This run uses the ASAP7 PDK with modified .lib files. The gates' delay, capacitance and power values were changed, so the results differ from those of the original ASAP7. The other PDK files (.lef, .gds, wire RC) are unchanged.

===== src/rtl/button_conditioner.sv =====
//------------------------------------------------------------------------------
// Module      : button_conditioner
// Description : Synchronizes and debounces raw push buttons, emits edge pulses
//               and a validated single-press event with its button code.
// Revision    : 1.0 - initial release
//------------------------------------------------------------------------------
`default_nettype none

module button_conditioner #(
   parameter int  NUM_BUTTONS     = 9,
   parameter int  DEBOUNCE_CYCLES = 1000,
   parameter int  SYNC_STAGES     = 2,
   localparam int CODE_W          = $clog2(NUM_BUTTONS),
   localparam int CNT_W           = $clog2(DEBOUNCE_CYCLES + 1)
) (
   input  logic                   clock,
   input  logic                   reset,
   input  logic [NUM_BUTTONS-1:0] btn_raw,
   input  logic                   en,
   output logic [NUM_BUTTONS-1:0] btn_level,
   output logic [NUM_BUTTONS-1:0] btn_press,
   output logic [NUM_BUTTONS-1:0] btn_release,
   output logic                   press_valid,
   output logic [CODE_W-1:0]      press_code,
   output logic                   chord_error
);

   localparam logic [CNT_W-1:0]       c_cnt_max = CNT_W'(DEBOUNCE_CYCLES - 1);
   localparam logic [NUM_BUTTONS-1:0] c_one     = NUM_BUTTONS'(1);

   logic [NUM_BUTTONS-1:0] r_sync [SYNC_STAGES];
   logic [CNT_W-1:0]       r_cnt  [NUM_BUTTONS];
   logic [NUM_BUTTONS-1:0] r_stable;
   logic [NUM_BUTTONS-1:0] r_press;
   logic [NUM_BUTTONS-1:0] r_release;
   logic                   r_press_valid;
   logic [CODE_W-1:0]      r_press_code;
   logic                   r_chord_error;

   logic [NUM_BUTTONS-1:0] w_sync;
   logic [NUM_BUTTONS-1:0] w_held;
   logic                   w_one_hot;
   logic [CODE_W-1:0]      w_code;

   always_ff @(posedge clock or posedge reset) begin
      if (reset) begin
         for (int s = 0; s < SYNC_STAGES; s++) r_sync[s] <= '0;
      end else begin
         r_sync[0] <= btn_raw;
         for (int s = 1; s < SYNC_STAGES; s++) r_sync[s] <= r_sync[s-1];
      end
   end

   assign w_sync = r_sync[SYNC_STAGES-1];

   // Any cycle where the synchronized input agrees with the accepted level
   // restarts that bit's count, so bounces never accumulate.
   always_ff @(posedge clock or posedge reset) begin
      if (reset) begin
         r_stable  <= '0;
         r_press   <= '0;
         r_release <= '0;
         for (int i = 0; i < NUM_BUTTONS; i++) r_cnt[i] <= '0;
      end else begin
         for (int i = 0; i < NUM_BUTTONS; i++) begin
            r_press[i]   <= 1'b0;
            r_release[i] <= 1'b0;
            if (w_sync[i] == r_stable[i]) begin
               r_cnt[i] <= '0;
            end else if (r_cnt[i] == c_cnt_max) begin
               r_stable[i]  <= w_sync[i];
               r_cnt[i]     <= '0;
               r_press[i]   <= w_sync[i];
               r_release[i] <= ~w_sync[i];
            end else begin
               r_cnt[i] <= r_cnt[i] + 1'b1;
            end
         end
      end
   end

   assign w_held    = r_stable & ~r_press;
   assign w_one_hot = ((r_press & (r_press - c_one)) == '0);

   always_comb begin
      w_code = '0;
      for (int i = 0; i < NUM_BUTTONS; i++) begin
         if (r_press[i]) w_code = CODE_W'(i);
      end
   end

   // Only a lone new press with nothing else held is accepted.
   always_ff @(posedge clock or posedge reset) begin
      if (reset) begin
         r_press_valid <= 1'b0;
         r_press_code  <= '0;
         r_chord_error <= 1'b0;
      end else if (en && (r_press != '0)) begin
         if (w_one_hot && (w_held == '0)) begin
            r_press_valid <= 1'b1;
            r_press_code  <= w_code;
            r_chord_error <= 1'b0;
         end else begin
            r_press_valid <= 1'b0;
            r_chord_error <= 1'b1;
         end
      end else begin
         r_press_valid <= 1'b0;
         r_chord_error <= 1'b0;
      end
   end

   assign btn_level   = r_stable;
   assign btn_press   = r_press;
   assign btn_release = r_release;
   assign press_valid = r_press_valid;
   assign press_code  = r_press_code;
   assign chord_error = r_chord_error;

endmodule

`default_nettype wire

===== config.mk =====
export PLATFORM = asap7
export DESIGN_NAME = button_conditioner
export DESIGN_NICKNAME = d
export VERILOG_FILES = /design/src/rtl/button_conditioner.sv
export SDC_FILE = /design/constraint.sdc
export NUM_CORES = 1
export LEC_CHECK = 0
export BUFFER_PORTS_ARGS = -buffer_cell BUFx4_ASAP7_75t_R
export CAP_MARGIN = 20
export CORE_ASPECT_RATIO = 1.2
export CORE_UTILIZATION = 46
export CORNER = WC
export CTS_CLUSTER_DIAMETER = 5
export DETAILED_ROUTE_END_ITERATION = 7
export GPL_ROUTABILITY_DRIVEN = 0
export PLACE_DENSITY = 0.65
export SLEW_MARGIN = 15
export SYNTH_ARGS = -nofsm -noshare
export SYNTH_HDL_FRONTEND = slang
export SYNTH_SLANG_ARGS = --single-unit
export TNS_END_PERCENT = 1
export WC_NLDM_LIB_FILES = /design/modified/asap7sc7p5t_AO_RVT_SS_nldm_211120.lib /design/modified/asap7sc7p5t_INVBUF_RVT_SS_nldm_220122.lib /design/modified/asap7sc7p5t_OA_RVT_SS_nldm_211120.lib /design/modified/asap7sc7p5t_SIMPLE_RVT_SS_nldm_211120.lib /design/modified/asap7sc7p5t_SEQ_RVT_SS_nldm_220123.lib

===== constraint.sdc =====
# times in ps, capacitances in fF
create_clock -name clock -period 3690 [get_ports clock]
set_input_delay 369 -clock clock [delete_from_list [all_inputs] [get_ports clock]]
set_output_delay 369 -clock clock [all_outputs]
set_load 0.5 [all_outputs]

===== asap7_excerpts/config.mk =====
# Some lines of asap7/config.mk
# A value set with ?= is a default, which the design's own settings replace.
export DONT_USE_CELLS          = *x1p*_ASAP7* *xp*_ASAP7*
export DONT_USE_CELLS          += SDF* ICG*
export PLACE_DENSITY ?= 0.60
export MIN_ROUTING_LAYER       ?= M2
export MIN_CLK_ROUTING_LAYER   ?= M4
export MAX_ROUTING_LAYER       ?= M7

===== asap7_excerpts/tech.lef =====
# Some lines of asap7/lef/asap7_tech_1x_201209.lef
LAYER M2
  TYPE ROUTING ;
  DIRECTION HORIZONTAL ;
  WIDTH 0.018 ;
  PITCH 0.045 0.036 ;
END M2
LAYER M3
  TYPE ROUTING ;
  DIRECTION VERTICAL ;
  PITCH 0.036 ;
  WIDTH 0.018 ;
END M3
LAYER M4
  TYPE ROUTING ;
  DIRECTION HORIZONTAL ;
  PITCH 0.048 ;
  WIDTH 0.024 ;
END M4
LAYER M5
  TYPE ROUTING ;
  DIRECTION VERTICAL ;
  PITCH 0.048 ;
  WIDTH 0.024 ;
END M5
LAYER M6
  TYPE ROUTING ;
  DIRECTION HORIZONTAL ;
  PITCH 0.064 ;
  WIDTH 0.032 ;
END M6
LAYER M7
  TYPE ROUTING ;
  DIRECTION VERTICAL ;
  PITCH 0.064 ;
  WIDTH 0.032 ;
  TYPE ROUTING ;
  DIRECTION VERTICAL ;
END M7
# Some lines of asap7/lef/asap7sc7p5t_28_R_1x_220121a.lef
SITE asap7sc7p5t
  CLASS CORE ;
  SIZE 0.054 BY 0.270 ;
END asap7sc7p5t

===== asap7_excerpts/setRC.tcl =====
# Some lines of asap7/setRC.tcl
# Resistance in kohm and capacitance in fF, per um of wire. Final timing uses extracted values instead.
set_layer_rc -layer M2 -resistance 4.62311E-02 -capacitance 1.84542E-01
set_layer_rc -layer M3 -resistance 3.63251E-02 -capacitance 1.53955E-01
set_layer_rc -layer M4 -resistance 2.03083E-02 -capacitance 1.89434E-01
set_layer_rc -layer M5 -resistance 1.93005E-02 -capacitance 1.71593E-01
set_layer_rc -layer M6 -resistance 1.18619E-02 -capacitance 1.76146E-01
set_layer_rc -layer M7 -resistance 1.25311E-02 -capacitance 1.47030E-01
set_wire_rc -signal -resistance 3.23151E-02 -capacitance 1.73323E-01
set_wire_rc -clock -resistance 5.13971E-02 -capacitance 1.44549E-01

===== asap7_excerpts/modified/cells.lib =====
/* modified .lib (not the original values) */
/* An excerpt, not the whole library; the values are the modified ones that the flow read. Cells:
   for some kinds of gate, the type with the most instances after synthesis of run 1. It also covers
   part of the worst setup path after synthesis of run 1. Some of that path's arcs have their delay
   table, with only the index points near the path's slews and loads. Where several tables fit an
   arc's edges, the slowest sets its delay; tables that set no delay on this path are left out. The
   other tables are samples, cut to their first index points. Units and nominal conditions, the same
   in each file, are given once. Other cells, attributes and tables are omitted. */
/* /design/modified/asap7sc7p5t_AO_RVT_SS_nldm_211120.lib (modified) */
library (asap7sc7p5t_AO_RVT_SS_nldm_211120) {
  delay_model : table_lookup;
  capacitive_load_unit (1,ff);
  leakage_power_unit : "1pW";
  time_unit : "1ps";
  voltage_unit : "1V";
  input_threshold_pct_fall : 50;
  input_threshold_pct_rise : 50;
  nom_voltage : 0.63;
  output_threshold_pct_fall : 50;
  output_threshold_pct_rise : 50;
  slew_lower_threshold_pct_fall : 10;
  slew_lower_threshold_pct_rise : 10;
  slew_upper_threshold_pct_fall : 90;
  slew_upper_threshold_pct_rise : 90;
  lu_table_template (delay_template_7x7_x1) {
    variable_1 : input_net_transition;
    variable_2 : total_output_net_capacitance;
  }
  cell (AO21x1_ASAP7_75t_R) {
    area : 0.08748;
    leakage_power () {
      value : 1420.06;
    }
    pin (Y) {
      direction : output;
      function : "(A1 * A2) + (B)";
      max_capacitance : 46.08;
      timing () {
        related_pin : "A1";
        timing_sense : positive_unate;
        timing_type : combinational;
        cell_rise (delay_template_7x7_x1) {
          index_1 ("5, 10");
          index_2 ("0.72, 1.44");
          values ( \
            "21.5868, 26.1803", \
            "22.6914, 27.2877" \
          );
        }
      }
    }
    pin (A1) {
      direction : input;
      capacitance : 0.668858;
      rise_capacitance : 0.668858;
      fall_capacitance : 0.659178;
    }
    pin (A2) {
      direction : input;
      capacitance : 0.686728;
      rise_capacitance : 0.686418;
      fall_capacitance : 0.686728;
    }
    pin (B) {
      direction : input;
      capacitance : 0.687883;
      rise_capacitance : 0.682943;
      fall_capacitance : 0.687883;
    }
  }
}
/* /design/modified/asap7sc7p5t_INVBUF_RVT_SS_nldm_220122.lib (modified) */
library (asap7sc7p5t_INVBUF_RVT_SS_nldm_211120) {
  lu_table_template (delay_template_7x7_x1) {
    variable_1 : input_net_transition;
    variable_2 : total_output_net_capacitance;
  }
  cell (BUFx2_ASAP7_75t_R) {
    area : 0.0729;
    leakage_power () {
      value : 980.668;
    }
    pin (Y) {
      direction : output;
      function : "A";
      max_capacitance : 92.16;
      timing () {
        related_pin : "A";
        timing_sense : positive_unate;
        timing_type : combinational;
        cell_rise (delay_template_7x7_x1) {
          index_1 ("5, 10");
          index_2 ("1.44, 2.88");
          values ( \
            "26.8478, 32.6753", \
            "28.9346, 34.7882" \
          );
        }
      }
    }
    pin (A) {
      direction : input;
      capacitance : 0.57741;
      rise_capacitance : 0.57741;
      fall_capacitance : 0.577267;
    }
  }
  cell (INVx1_ASAP7_75t_R) {
    area : 0.04374;
    leakage_power () {
      value : 643.514;
    }
    pin (Y) {
      direction : output;
      function : "!A";
      max_capacitance : 46.08;
      timing () {
        related_pin : "A";
        timing_sense : negative_unate;
        timing_type : combinational;
        cell_rise (delay_template_7x7_x1) {
          index_1 ("5, 10, 20");
          index_2 ("0.72, 1.44, 2.88");
          values ( \
            "16.2951, 23.9822, 39.1611", \
            "19.197, 26.9372, 42.1334", \
            "24.9444, 32.8472, 48.0776" \
          );
        }
      }
    }
    pin (A) {
      direction : input;
      capacitance : 0.758183;
      rise_capacitance : 0.758183;
      fall_capacitance : 0.757327;
    }
  }
}
/* /design/modified/asap7sc7p5t_OA_RVT_SS_nldm_211120.lib (modified) */
library (asap7sc7p5t_OA_RVT_SS_nldm_211120) {
  lu_table_template (delay_template_7x7_x1) {
    variable_1 : input_net_transition;
    variable_2 : total_output_net_capacitance;
  }
  cell (OA21x2_ASAP7_75t_R) {
    area : 0.10206;
    leakage_power () {
      value : 1871.76;
    }
    pin (Y) {
      direction : output;
      function : "(A1 * B) + (A2 * B)";
      max_capacitance : 92.16;
      timing () {
        related_pin : "A1";
        timing_sense : positive_unate;
        timing_type : combinational;
        cell_rise (delay_template_7x7_x1) {
          index_1 ("5, 10, 20");
          index_2 ("1.44, 2.88, 5.76");
          values ( \
            "34.1229, 40.6794, 52.1231", \
            "35.8531, 42.4186, 53.866", \
            "39.7542, 46.2884, 57.7445" \
          );
        }
      }
    }
    pin (A1) {
      direction : input;
      capacitance : 0.579696;
      rise_capacitance : 0.574414;
      fall_capacitance : 0.579696;
    }
    pin (A2) {
      direction : input;
      capacitance : 0.613504;
      rise_capacitance : 0.613504;
      fall_capacitance : 0.612624;
    }
    pin (B) {
      direction : input;
      capacitance : 0.600717;
      rise_capacitance : 0.600717;
      fall_capacitance : 0.593868;
    }
  }
}
/* /design/modified/asap7sc7p5t_SIMPLE_RVT_SS_nldm_211120.lib (modified) */
library (asap7sc7p5t_SIMPLE_RVT_SS_nldm_211120) {
  lu_table_template (delay_template_7x7_x1) {
    variable_1 : input_net_transition;
    variable_2 : total_output_net_capacitance;
  }
  power_lut_template (power_template_7x7_x1) {
    variable_1 : input_transition_time;
    variable_2 : total_output_net_capacitance;
  }
  cell (AND2x2_ASAP7_75t_R) {
    area : 0.08748;
    pin (Y) {
      direction : output;
      function : "(A * B)";
      max_capacitance : 92.16;
      timing () {
        related_pin : "B";
        timing_sense : positive_unate;
        timing_type : combinational;
        cell_rise (delay_template_7x7_x1) {
          index_1 ("10, 20");
          index_2 ("1.44, 2.88, 5.76");
          values ( \
            "40.017, 47.6878, 61.1611", \
            "44.3642, 52.014, 65.5344" \
          );
        }
      }
    }
    pin (A) {
      direction : input;
      capacitance : 0.59517;
      rise_capacitance : 0.59517;
      fall_capacitance : 0.581415;
    }
    pin (B) {
      direction : input;
      capacitance : 0.652216;
      rise_capacitance : 0.651551;
      fall_capacitance : 0.652216;
    }
  }
  cell (AND3x1_ASAP7_75t_R) {
    area : 0.08748;
    leakage_power () {
      value : 1462.57;
    }
    pin (Y) {
      direction : output;
      function : "(A * B * C)";
      max_capacitance : 46.08;
      internal_power () {
        related_pin : "C";
        rise_power (power_template_7x7_x1) {
          index_1 ("5, 10");
          index_2 ("0.72, 1.44");
          values ( \
            "0.061386, 0.0636671", \
            "0.059921, 0.0621514" \
          );
        }
      }
    }
    pin (A) {
      direction : input;
      capacitance : 0.729728;
      rise_capacitance : 0.727571;
      fall_capacitance : 0.729728;
    }
    pin (B) {
      direction : input;
      capacitance : 0.679807;
      rise_capacitance : 0.679807;
      fall_capacitance : 0.667639;
    }
    pin (C) {
      direction : input;
      capacitance : 0.678756;
      rise_capacitance : 0.678756;
      fall_capacitance : 0.664237;
    }
  }
  cell (MAJx2_ASAP7_75t_R) {
    area : 0.13122;
    leakage_power () {
      value : 2152.52;
    }
    pin (Y) {
      direction : output;
      function : "(A * B) + (A * C) + (B * C)";
      max_capacitance : 92.16;
      timing () {
        related_pin : "A";
        timing_sense : positive_unate;
        timing_type : combinational;
        cell_rise (delay_template_7x7_x1) {
          index_1 ("5, 10, 20");
          index_2 ("1.44, 2.88, 5.76");
          values ( \
            "27.2706, 32.3356, 41.1066", \
            "28.5824, 33.6333, 42.415", \
            "31.3319, 36.3717, 45.1368" \
          );
        }
      }
    }
    pin (A) {
      direction : input;
      capacitance : 0.794908;
      rise_capacitance : 0.794499;
      fall_capacitance : 0.794908;
    }
    pin (B) {
      direction : input;
      capacitance : 1.49611;
      rise_capacitance : 1.4841;
      fall_capacitance : 1.49611;
    }
    pin (C) {
      direction : input;
      capacitance : 1.26215;
      rise_capacitance : 1.26215;
      fall_capacitance : 1.25971;
    }
  }
  cell (NAND2x1_ASAP7_75t_R) {
    area : 0.08748;
    leakage_power () {
      value : 550.746;
    }
    pin (Y) {
      direction : output;
      function : "(!A) + (!B)";
      max_capacitance : 46.08;
      timing () {
        related_pin : "A";
        timing_sense : negative_unate;
        timing_type : combinational;
        cell_rise (delay_template_7x7_x1) {
          index_1 ("5, 10");
          index_2 ("0.72, 1.44, 2.88");
          values ( \
            "20.0779, 26.4444, 38.909", \
            "22.2834, 28.7045, 41.2208" \
          );
        }
      }
      internal_power () {
        related_pin : "B";
        rise_power (power_template_7x7_x1) {
          index_1 ("5, 10, 20");
          index_2 ("0.72, 1.44, 2.88");
          values ( \
            "0.105287, 0.10858, 0.110976", \
            "0.100963, 0.105087, 0.107943", \
            "0.0976052, 0.0998294, 0.103993" \
          );
        }
      }
    }
    pin (A) {
      direction : input;
      capacitance : 1.35035;
      rise_capacitance : 1.35035;
      fall_capacitance : 1.30293;
    }
    pin (B) {
      direction : input;
      capacitance : 1.34969;
      rise_capacitance : 1.34955;
      fall_capacitance : 1.34969;
    }
  }
  cell (NOR2x1_ASAP7_75t_R) {
    area : 0.08748;
    leakage_power () {
      value : 635.689;
    }
    pin (Y) {
      direction : output;
      function : "(!A * !B)";
      max_capacitance : 46.08;
      timing () {
        related_pin : "A";
        timing_sense : negative_unate;
        timing_type : combinational;
        cell_rise (delay_template_7x7_x1) {
          index_1 ("5, 10, 20");
          index_2 ("0.72, 1.44, 2.88");
          values ( \
            "18.8253, 25.103, 37.5212", \
            "21.0287, 27.3529, 39.8222", \
            "24.843, 31.2144, 43.7596" \
          );
        }
      }
    }
    pin (A) {
      direction : input;
      capacitance : 1.00602;
      rise_capacitance : 0.977008;
      fall_capacitance : 1.00602;
    }
    pin (B) {
      direction : input;
      capacitance : 1.02255;
      rise_capacitance : 1.02255;
      fall_capacitance : 1.02071;
    }
  }
  cell (OR2x2_ASAP7_75t_R) {
    area : 0.08748;
    pin (Y) {
      direction : output;
      function : "(A) + (B)";
      max_capacitance : 92.16;
      timing () {
        related_pin : "B";
        timing_sense : positive_unate;
        timing_type : combinational;
        cell_fall (delay_template_7x7_x1) {
          index_1 ("40, 80");
          index_2 ("1.44, 2.88, 5.76");
          values ( \
            "73.409, 81.8734, 95.8357", \
            "89.5382, 98.3814, 112.802" \
          );
        }
      }
    }
    pin (A) {
      direction : input;
      capacitance : 0.468304;
      rise_capacitance : 0.459997;
      fall_capacitance : 0.468304;
    }
    pin (B) {
      direction : input;
      capacitance : 0.481953;
      rise_capacitance : 0.481953;
      fall_capacitance : 0.480957;
    }
  }
  cell (OR3x1_ASAP7_75t_R) {
    area : 0.08748;
    leakage_power () {
      value : 636.922;
    }
    pin (Y) {
      direction : output;
      function : "(A) + (B) + (C)";
      max_capacitance : 46.08;
      timing () {
        related_pin : "C";
        timing_sense : positive_unate;
        timing_type : combinational;
        cell_fall (delay_template_7x7_x1) {
          index_1 ("20, 40, 80");
          index_2 ("0.72, 1.44, 2.88, 5.76");
          values ( \
            "75.4524, 84.4516, 99.1679, 124.402", \
            "81.4372, 90.4257, 105.092, 130.388", \
            "91.0544, 100.394, 115.417, 140.957" \
          );
        }
      }
    }
    pin (A) {
      direction : input;
      capacitance : 0.543687;
      rise_capacitance : 0.543687;
      fall_capacitance : 0.542955;
    }
    pin (B) {
      direction : input;
      capacitance : 0.505794;
      rise_capacitance : 0.499266;
      fall_capacitance : 0.505794;
    }
    pin (C) {
      direction : input;
      capacitance : 0.50631;
      rise_capacitance : 0.497465;
      fall_capacitance : 0.50631;
    }
  }
  cell (OR4x1_ASAP7_75t_R) {
    area : 0.10206;
    pin (Y) {
      direction : output;
      function : "(A) + (B) + (C) + (D)";
      max_capacitance : 46.08;
      timing () {
        related_pin : "A";
        timing_sense : positive_unate;
        timing_type : combinational;
        cell_fall (delay_template_7x7_x1) {
          index_1 ("80, 160");
          index_2 ("1.44, 2.88, 5.76");
          values ( \
            "120.149, 136.853, 164.18", \
            "143.375, 160.612, 188.884" \
          );
        }
      }
    }
    pin (A) {
      direction : input;
      capacitance : 0.548448;
      rise_capacitance : 0.548448;
      fall_capacitance : 0.545658;
    }
    pin (B) {
      direction : input;
      capacitance : 0.504781;
      rise_capacitance : 0.498446;
      fall_capacitance : 0.504781;
    }
    pin (C) {
      direction : input;
      capacitance : 0.500794;
      rise_capacitance : 0.492968;
      fall_capacitance : 0.500794;
    }
    pin (D) {
      direction : input;
      capacitance : 0.519697;
      rise_capacitance : 0.510138;
      fall_capacitance : 0.519697;
    }
  }
  cell (TIEHIx1_ASAP7_75t_R) {
    area : 0.04374;
    leakage_power () {
      value : 0.925386;
    }
    pin (H) {
      direction : output;
      function : "1";
    }
  }
  cell (XOR2x2_ASAP7_75t_R) {
    area : 0.16038;
    leakage_power () {
      value : 2007.83;
    }
    pin (Y) {
      direction : output;
      function : "(A * !B) + (!A * B)";
      max_capacitance : 92.16;
      timing () {
        related_pin : "B";
        timing_sense : negative_unate;
        timing_type : combinational;
        when : "A";
        cell_rise (delay_template_7x7_x1) {
          index_1 ("20, 40, 80");
          index_2 ("1.44, 2.88, 5.76");
          values ( \
            "46.8967, 52.1618, 61.2256", \
            "52.7413, 57.9919, 67.0708", \
            "61.4574, 66.6948, 75.7894" \
          );
        }
      }
    }
    pin (A) {
      direction : input;
      capacitance : 1.27088;
      rise_capacitance : 1.17526;
      fall_capacitance : 1.27088;
    }
    pin (B) {
      direction : input;
      capacitance : 1.35173;
      rise_capacitance : 1.35173;
      fall_capacitance : 1.33973;
    }
  }
}
/* /design/modified/asap7sc7p5t_SEQ_RVT_SS_nldm_220123.lib (modified) */
library (asap7sc7p5t_SEQ_RVT_SS_nldm_220123) {
  lu_table_template (delay_template_7x7) {
    variable_1 : input_net_transition;
    variable_2 : total_output_net_capacitance;
  }
  power_lut_template (passive_power_template_7x1) {
    variable_1 : input_transition_time;
  }
  cell (DFFASRHQNx1_ASAP7_75t_R) {
    area : 0.37908;
    leakage_power () {
      value : 3203.51;
    }
    pin (QN) {
      direction : output;
      function : "IQN";
      max_capacitance : 46.08;
      timing () {
        related_pin : "CLK";
        timing_sense : non_unate;
        timing_type : rising_edge;
        cell_fall (delay_template_7x7) {
          index_1 ("5, 10");
          index_2 ("1.44, 2.88, 5.76");
          values ( \
            "149.796, 173.503, 207.821", \
            "152.891, 176.602, 210.898" \
          );
        }
      }
    }
    pin (CLK) {
      direction : input;
      capacitance : 0.438322;
      rise_capacitance : 0.438322;
      fall_capacitance : 0.43773;
      internal_power () {
        when : "(!D * !RESETN * !SETN * !QN)";
        rise_power (passive_power_template_7x1) {
          index_1 ("5, 10");
          values ( \
            "0.135852, 0.134845" \
          );
        }
      }
    }
    pin (D) {
      direction : input;
      capacitance : 0.533089;
      rise_capacitance : 0.533089;
      fall_capacitance : 0.52691;
    }
    pin (RESETN) {
      direction : input;
      capacitance : 0.711065;
      rise_capacitance : 0.711065;
      fall_capacitance : 0.708077;
    }
    pin (SETN) {
      direction : input;
      capacitance : 1.03667;
      rise_capacitance : 1.03667;
      fall_capacitance : 1.03616;
    }
    ff (IQN,IQNN) {
      clear : "!SETN";
      clocked_on : "CLK";
      next_state : "!D";
      preset : "!RESETN";
    }
  }
}

The following results are with the modified .lib, not the original.
[Yosys cells after proc, flatten, opt, wreduce, memory -nomap -nowiden]
Index checks and enable logic that the tools add are counted.
Word-level totals
  register bits after elaboration: 141
  latch bits: 0
  RAM bits: 0
  bits in read-only memories: 0
  input bits: 12
  output and inout port bits: 33
  word-level logic and storage cells: 155
  memories kept: 0
Cells by class
  add/subtract/negate cells: 10
  multiply operators: 0
  divide/modulo/power cells: 0
  order comparisons: 0
  equal/unequal tests: 18
  shift operators: 0
  mux-type cells: 66
  bitwise operators: 21
  reduce and logical (&&, ||, !) cells: 15
Operators by type and width (count)
  $mux 10: 18
  $add 10x1->10 const B: 9
  $eq 10x10->1 const B: 9
  $mux 1: 41
  $mux 4: 7
  $reduce_and 2->1: 10
  $and 9x9->9: 2
  $logic_not 9->1: 2
  $not 1->1: 18
  $eq 1x1->1: 9
  $not 9->9: 1
  $reduce_bool 9->1: 1
  $sub 9x1->9 const B: 1
  $logic_and 1x1->1: 2

[Depth between registers and ports, before layout]
Gate-level depths: netlist of run 1.
  depth in word-level cells: 8
  gate-level depth with buffers: 8
  gate-level depth less buffers: 6

[Worst setup path before layout of run 1]
OpenSTA, ideal clock, no wires.
  path type: reg2reg
  from: register r_cnt[20] in the netlist's numbering
  to: register r_cnt[29] in the netlist's numbering
  setup time: 59.2 ps
  arrival time: 733.5 ps
  required time: 3630.8 ps
  slack: 2897.3 ps
  cell stages (with the launch flop): 7
  period minus slack after synthesis: 792.7 ps
  path through: DFFASRHQNx1 > OR4x1 > OR3x1 > OR3x1 > OR2x2 > XOR2x2 > AND2x2
Between the ends
  longest elaborated chain between the ends: 3
  elaborated cells on any way between the ends: 4
  those cells by class: 1 x add/sub; 1 x eq/ne; 2 x mux
Ends and longest elaborated chain
  from (decl): RTL line 32  | logic [CNT_W-1:0] r_cnt [NUM_BUTTONS];
  from (signal, indexed assignment): RTL line 76  | r_cnt[i] <= r_cnt[i] + 1'b1;
  $add 10x1->10 / $eq 10x10->1 (equally long branches): RTL line 76, 70
  $mux 10 (*): RTL line 70  | end else if (r_cnt[i] == c_cnt_max) begin
  $mux 10 (*): RTL line 68  | if (w_sync[i] == r_stable[i]) begin
Every way passes the cells marked *; elsewhere a longest branch is shown, timed or not.
A chain may end at the register's enable or synchronous reset.

[Worst setup path after layout of run 1]
  from: register r_press[1] (netlist: btn_press[1])
  to: output port btn_press[1]
RTL lines
  from (decl): RTL line 34  | logic [NUM_BUTTONS-1:0] r_press;
  from (signal, indexed assignment): RTL line 73  | r_press[i] <= w_sync[i];
  to (decl): RTL line 21  | output logic [NUM_BUTTONS-1:0] btn_press,
No word-level cell between the ends.

[Use of the excerpt's cells after synthesis of run 1]
Instances and area
  DFFASRHQNx1: count 141, total area 53.450 um^2
  AND3x1: count 85, total area 7.436 um^2
  INVx1: count 72, total area 3.149 um^2
  NAND2x1: count 70, total area 6.124 um^2
  AND2x2: count 36, total area 3.149 um^2
  OR3x1: count 29, total area 2.537 um^2
  OR2x2: count 26, total area 2.274 um^2
  XOR2x2: count 23, total area 3.689 um^2
  OR4x1: count 20, total area 2.041 um^2
  OA21x2: count 13, total area 1.327 um^2
  AO21x1: count 10, total area 0.875 um^2
  BUFx2: count 9, total area 0.656 um^2
  NOR2x1: count 4, total area 0.350 um^2
  MAJx2: count 1, total area 0.131 um^2
  TIEHIx1: count 1, total area 0.044 um^2
  other types (16): count 55, total area 6.780 um^2
  total: count 595, total area 94.012 um^2

[Worst setup path after synthesis of run 1, arc by arc]
OpenSTA, ideal clock, no wires.
Launch
  path type: reg2reg
  clock arrival at the launching flip-flop: 0.0 ps
Arcs
  DFFASRHQNx1: timing arc CLK->QN, edges rise->fall, input transition 0.0 ps, load capacitance 4.24 fF, arc delay 186.6 ps, output arrival 186.6 ps
  OR4x1: timing arc A->Y, edges fall->fall, input transition 121.6 ps, load capacitance 3.00 fF, arc delay 150.4 ps, output arrival 337.0 ps
  OR3x1: timing arc C->Y, edges fall->fall, input transition 77.4 ps, load capacitance 3.00 fF, arc delay 115.8 ps, output arrival 452.9 ps
  OR3x1: timing arc C->Y, edges fall->fall, input transition 70.5 ps, load capacitance 2.50 fF, arc delay 109.0 ps, output arrival 561.9 ps
  OR2x2: timing arc B->Y, edges fall->fall, input transition 62.3 ps, load capacitance 2.01 fF, arc delay 85.8 ps, output arrival 647.7 ps
  XOR2x2: timing arc B->Y, edges fall->rise, input transition 36.8 ps, load capacitance 0.65 fF, arc delay 48.9 ps, output arrival 696.7 ps
  AND2x2: timing arc B->Y, edges rise->rise, input transition 13.9 ps, load capacitance 0.53 fF, arc delay 36.9 ps, output arrival 733.5 ps
End of the path
  arrival time: 733.5 ps
  required time: 3630.8 ps
  slack: 2897.3 ps

The following results are with the modified .lib, not the original.
==> results.cfg, run 1 <==
[run_status]
run_status = complete, no violations

[global_route]
grtUsageTotal_pct = 7.26
grt_pass1_wl_um = 2510
grt_pass1_vias = 5438
grt_overflow = 0
grt_max_degree = 53

[yosys]
synth.area.top_cells = DFFASRHQNx1 57%, AND3x1 7.9%, NAND2x1 6.5%, XOR2x2 3.9%, AND2x2 3.3%
yosysSeqAreaShare_pct = 56.9
synthArstFlopShare_pct = 100
synth_cells = 595
synth_top_area_share_pct = 56.9
synth_most_common_cell = DFFASRHQNx1
avgSynthCellArea_um2 = 0.158
synth_commonest_cells = 141 x DFFASRHQNx1, 85 x AND3x1, 72 x INVx1, 70 x NAND2x1, 36 x AND2x2
synth_ff_type = DFFASRHQNx1
yosysWarningCount = 1
yosysTopAreaCell = DFFASRHQNx1
syn_area_um2 = 94.0
ys_ff_latch = 141
synthDistinctLibCells = 31

[worst_setup_path]
cp-start-kind = register
crit_type = register to output port
path_max_fanout = 9
worstRegToRegCells = 6
reg2reg_to = r_cnt[49]
arrival_ps = 582
end_kind = output port
critPathRequiredTime_ps = 3321
r2r_setup_slack_ps = 2856
r2r_start = r_cnt[40]

[clock_network]
post_cts_resize_count = 0
clk_pin_slew_worst_paths_ps = 26
cts_setup_buffers = 0
cts.root.buffer_cell = BUFx4
htree_levels = 4
cts_buffers = 17
hold_buffers = 0
clk_latency_ps = 144
cts_buffer_depth = 2
cts_tree = built
clock-sinks = 141

[sta]
finClkSkew_ps = 9.43
max_freq_mhz = 1050
whs_ps = 119
post-route-period-util_pct = 25.8
maxSlewHeadroom_pct = 20.4
min_period_ps = 951
rsz0062_at_grt = false
worstMarginPinSlew_ps = 255
hold_viol = 0
drv_slew = 0
layout_setup_ws_ps = 2739
tns_ps = 0
setup_viol = 0

[placement]
postPlaceCellArea_um2 = 107
post-place-cells = 886
pre_cts_slack_ps = 2861
dp_hpwl_um = 1100
io_buffers = 44

[routing]
drcViolationCount = 0
antenna_left = 0
drt_wl_total_um = 1520
first_iter_violations = 163
vias = 5824
wl_per_cell_um = 1.65
vias_per_cell = 6.33
drt_pass1_iterations = 4

[layout]
fin_nets = 805
diodes = 0
final_util_pct = 56.9
area_growth_pct = 21.3
final_area_um2 = 114
drive_above_1_share_pct = 24.3
fin_cells = 920

[die]
die_area_um2 = 266
die_x_um = 15.1
core-area_um2 = 200
initial_core_util_pct = 46.9
die_y_um = 17.7
num_rows = 57
num_io_pins = 45

[power_and_ir_drop]
powerDensity_nw_per_um2 = 465
p_leak_nw = 862
vdd_ir_drop_max_mv = 0.208
p_total_mw = 0.0530

[min_path]
hold_path_depth = 1
hp-start = r_sync[14]
holdCritPathClass = register to register
holdPathEnd = w_sync[5]

[run]
max-cap-violations = 0
## sequential cells by signal (all words and copies together) (netlist names)
register,flops
press_code,4
btn_release,9
press_valid,1
chord_error,1
r_sync,9
btn_press,9
w_sync,9
r_cnt,90
btn_level,9
## logic make-up (layout without fill, tap and decap cells)
logic type                 after synthesis  after routing  synth area share, %
and+or+nand+nor                        294            294                 28.4
xor gates and xnor gates                29             29                 4.98
AOI/OAI and AO/OA                       45             45                 5.26
adders and majority gates                1              1                0.140
buffers and inverters                   84            155                 4.33
other                                    1            141               0.0465
DFF                                    141            141                 56.9
## where the power goes
part	switching (mW)	leakage, nW	internal (mW)
clock	0.0138	66.0	0.0193
combinational	0.00253	575	0.00128
sequential	0.00101	220	0.0142
total	0.0174	862	0.0348
## cell usage in the layout (no fill, tap or decap), types with 20 or more instances in the layout
cell type and n:
AND2x2 36, AND3x1 85, BUFx10 22, BUFx4 45
DFFASRHQNx1 141, INVx1 71, NAND2x1 70, OR2x2 26
OR3x1 29, OR4x1 20, TIEHIx1 141, XOR2x2 23
## critical path, stage by stage, from the launching register on
cell         delay (ps)
DFFASRHQNx1         232
INVx1               126
BUFx4                82
## layer usage
metal	GRT usage (%)	up-vias	routed length (um)
M1	-	2225	-
M2	16.6	3331	607
M3	14.6	234	774
M4	2.41	34	109
M5	2.19	0	29
M6	0	0	0
M7	0	-	0
## worst max-delay path by stage
| stage | from | end | slack (ps) | depth (start not counted) |
|---|---|---|---|---|
| floorplan | reset | btn_level[0] | 2133 | 1 |
| global placement | r_cnt[40] | r_cnt[49] | 2874 | 6 |
| detailed placement | r_cnt[40] | r_cnt[49] | 2861 | 6 |
| CTS | btn_press[1] | btn_press[1] | 2732 | 2 |
| global route | btn_press[1] | btn_press[1] | 2710 | 2 |
| finish | btn_press[1] | btn_press[1] | 2739 | 2 |
## layout make-up
type                            instances  area, um2
Fill cell                            1028       86.2
Sequential cell                       141       53.5
Multi-Input combinational cell        369       36.5
Tie cell                              141       6.17
Clock buffer                           28       5.86
Timing Repair Buffer                   51       5.35
Tap cell                              114       3.32
Inverter                               72       3.19
Clock inverter                          4      0.248
(Power assumes the default switching activity.)
==> inputs of run 2 (changes only) <==
- clock period: 3690 -> 930 ps (I/O delays scaled with it)
The following results are with the modified .lib, not the original.
==> run 2 against run 1 <==
Compared with the run above:
- critical path depth rose by 4
- worst setup slack got worse by 2600 ps
- die area did not move
- wire length rose by 1.2%
- core utilization barely moved
- sequential share of layout area barely moved
- count of clock-buffer cells in the layout fell by 2
- worst hold slack got worse by 110 ps
- sequential cell count did not move
- highest routed layer unchanged
==> results.cfg, run 2 (synthesis gave the netlist of run 1 again) <==
[routing]
drt_pass1_iterations = 4
first_iter_violations = 165
drt_wl_total_um = 1540
wl_per_cell_um = 1.64
vias_per_cell = 6.39
antenna_left = 0
drcViolationCount = 0
vias = 6007

[power_and_ir_drop]
p_total_mw = 0.183
powerDensity_nw_per_um2 = 1610
vdd_ir_drop_max_mv = 0.756
p_leak_nw = 854

[worst_setup_path]
r2r_setup_slack_ps = 104
reg2reg_to = r_cnt[69]
worstRegToRegCells = 6
cp-start-kind = register
arrival_ps = 918
crit_type = register to register
path_max_fanout = 5
r2r_start = r_cnt[60]
critPathRequiredTime_ps = 1023
end_kind = register

[clock_network]
cts.root.buffer_cell = BUFx4
cts_setup_buffers = 0
cts_buffers = 17
post_cts_resize_count = 0
clk_pin_slew_worst_paths_ps = 25
clock-sinks = 141
htree_levels = 4
cts_buffer_depth = 2
cts_tree = built
clk_latency_ps = 143
hold_buffers = 19

[global_route]
grt_max_degree = 62
grt_pass1_wl_um = 2620
grt_overflow = 0
grtUsageTotal_pct = 7.48
grt_pass1_vias = 5684

[layout]
fin_cells = 940
fin_nets = 830
drive_above_1_share_pct = 26.2
final_cell_mix = 141 x DFFASRHQNx1, 141 x TIEHIx1, 85 x AND3x1
diodes = 0
top_register = r_cnt
final_area_um2 = 114
seq_area_um2 = 53.5
multi_input_area_um2 = 36.5
fill_cells = 1022
largest_reg_flops = 90
final_util_pct = 56.9
area_growth_pct = 21.3

[sta]
setup_viol = 0
worstMarginPinSlew_ps = 232
layout_setup_ws_ps = 104
min_period_ps = 826
max_freq_mhz = 1210
rsz0062_at_grt = false
maxSlewHeadroom_pct = 27.4
tns_ps = 0
whs_ps = 8.01
finClkSkew_ps = 9.01
post-route-period-util_pct = 88.8
hold_viol = 0
drv_slew = 0

[min_path]
hp-start = btn_raw[7]
holdPathEnd = r_sync[16]
holdCritPathClass = input port to register
hold_path_depth = 3

[die]
die_x_um = 15.1
core-area_um2 = 200
die_y_um = 17.7
initial_core_util_pct = 46.9
num_io_pins = 45
num_rows = 57
die_area_um2 = 266

[placement]
io_buffers = 44
post-place-cells = 894
dp_hpwl_um = 1120
pre_cts_slack_ps = 111
postPlaceCellArea_um2 = 108

[run]
max-cap-violations = 0

[run_status]
run_status = complete, no violations
## run 2: cell types whose count changed in the layout (fill, tap and decap cells not counted)
cell     before  now
BUFx8         3    2
INVx4         1    0
BUFx12f       1    0
INVx2         3    1
BUFx2         4   35
BUFx10       22   18
BUFx24        2    0
INVx6         0    1
INVx3         1    0
## run 2: worst max-delay path by stage
stage	startpoint	end	slack (ps)	cells past startpoint
after detailed placement	r_cnt[60]	r_cnt[69]	111	6
final	r_cnt[60]	r_cnt[69]	104	6
after global routing	r_cnt[60]	r_cnt[69]	89	6
after global placement	r_cnt[50]	r_cnt[59]	124	6
after floorplan	r_cnt[20]	r_cnt[29]	137	6
after CTS	r_cnt[60]	r_cnt[69]	106	6
## run 2: per-layer routing
layer,track usage (%),wire (um)
M2,17.0,606
M3,15.5,793
M4,2.27,111
M5,1.94,26
M6,0,0
M7,0,0
## run 2: worst max-delay path, cell delays in order, from the launching register on
cell and delay (ps):
DFFASRHQNx1 205, OR4x1 156, OR3x1 122, OR3x1 115, OR2x2 90, XOR2x2 50, AND2x2 38
## run 2: final cells by class
type	instances	area share, %
clock buffers	26	3.94
clock inverters	1	0.0512
inverters	72	2.83
multi-input cells	369	32.0
flip-flops and latches	141	46.9
well taps	114	2.92
tie cells	141	5.41
repair buffers	76	6.01
## run 2: power by group
| part | leakage [nW] | switching, mW | internal, mW |
|---|---|---|---|
| Combinational | 586 | 0.0106 | 0.00550 |
| Sequential | 220 | 0.00375 | 0.0566 |
| Clock | 47.1 | 0.0499 | 0.0561 |
| Total | 854 | 0.0643 | 0.118 |
==> inputs of run 3 (changes only) <==
- CORE_UTILIZATION: 46 -> 30
- PLACE_DENSITY: 0.65 -> default
The following results are with the modified .lib, not the original.
==> run 3 against run 2 <==
Compared with the run above:
- wire length is 1.6% higher
- critical path depth stayed put
- global-route usage is 2.4 points lower
==> results.cfg, run 3 (synthesis gave the netlist of run 1 again) <==
[run_status]
run_status = complete, no violations

[layout]
fill_cells = 1468
final_cell_mix = 141 x DFFASRHQNx1, 141 x TIEHIx1, 85 x AND3x1
drive_above_1_share_pct = 27.7
diodes = 0
final_area_um2 = 116
final_util_pct = 37.7
top_register = r_cnt
fin_nets = 843
largest_reg_flops = 90
fin_cells = 986
area_growth_pct = 23.8

[die]
initial_core_util_pct = 30.5
die_x_um = 18.2
num_io_pins = 45
core-area_um2 = 308
die_area_um2 = 388
die_y_um = 21.4
num_rows = 71

[sta]
drv_slew = 0
hold_viol = 0
rsz0062_at_grt = false
post-route-period-util_pct = 88.1
setup_viol = 0
layout_setup_ws_ps = 110
max_freq_mhz = 1220
worstMarginPinSlew_ps = 207
min_period_ps = 820
finClkSkew_ps = 10.6
whs_ps = 10.6
tns_ps = 0
maxSlewHeadroom_pct = 35.5

[clock_network]
cts_setup_buffers = 0
hold_buffers = 22
post_cts_resize_count = 0
htree_levels = 4
clock-sinks = 141
cts_tree = built
cts.root.buffer_cell = BUFx4
cts_buffer_depth = 2
clk_latency_ps = 148
cts_buffers = 17
clk_pin_slew_worst_paths_ps = 28

[routing]
antenna_left = 0
vias = 6002
vias_per_cell = 6.09
wl_per_cell_um = 1.58
drt_wl_total_um = 1560
drcViolationCount = 0
first_iter_violations = 148
drt_pass1_iterations = 4

[worst_setup_path]
end_kind = register
cp-start-kind = register
crit_type = register to register
arrival_ps = 914
path_max_fanout = 5
critPathRequiredTime_ps = 1025

[placement]
io_buffers = 44
post-place-cells = 923
dp_hpwl_um = 1130
postPlaceCellArea_um2 = 109
pre_cts_slack_ps = 114

[power_and_ir_drop]
vdd_ir_drop_max_mv = 0.852
powerDensity_nw_per_um2 = 1640
p_total_mw = 0.191
p_leak_nw = 873

[global_route]
grt_pass1_vias = 5411
grt_max_degree = 64
grt_overflow = 0
grt_pass1_wl_um = 2580
grtUsageTotal_pct = 5.12

[min_path]
holdCritPathClass = input port to asynchronous set/reset pin

[run]
max-cap-violations = 0
## run 3: final timing paths
check,from,endpoint,slack [ps],cells after the start
worst max-delay path,r_cnt[50],r_cnt[59],110,6
worst min-delay path,reset,btn_level[4],11,4
worst max register to register,r_cnt[50],r_cnt[59],110,6
worst min register to register,r_sync[16],w_sync[7],117,1
max in group asynchronous,reset,r_sync[15],697,6
min in group clock,en,press_valid,17,3
## run 3: where the power goes
group	leakage (nW)	internal [mW]	switching, mW
sequential	220	0.0565	0.00373
combinational	599	0.00623	0.0108
clock	53.2	0.0520	0.0611
## run 3: critical path, cell delays in order, from the launching register on
cell         delay [ps]
DFFASRHQNx1         206
OR4x1               156
OR3x1               119
OR3x1               112
OR2x2                88
XOR2x2               50
AND2x2               37
## run 3: layer usage
layer	share of wire, %	vias to the layer above	wire [um]	track usage [%]
M1	-	2299	-	-
M2	42	3474	662	12.5
M3	48	203	748	9.36
M4	7.9	26	124	2.26
M5	1.7	0	27	1.23
M6	0	0	0	0
M7	0	-	0	0
## run 3: layout make-up
class	count	area, um2	area share, %
clock buffers	18	3.57	3.07
clock inverters	14	1.08	0.927
inverters	72	3.22	2.77
multi-input cells	369	36.5	31.3
flip-flops and latches	141	53.5	45.9
well taps	142	4.14	3.56
tie cells	141	6.17	5.30
repair buffers	89	8.31	7.14
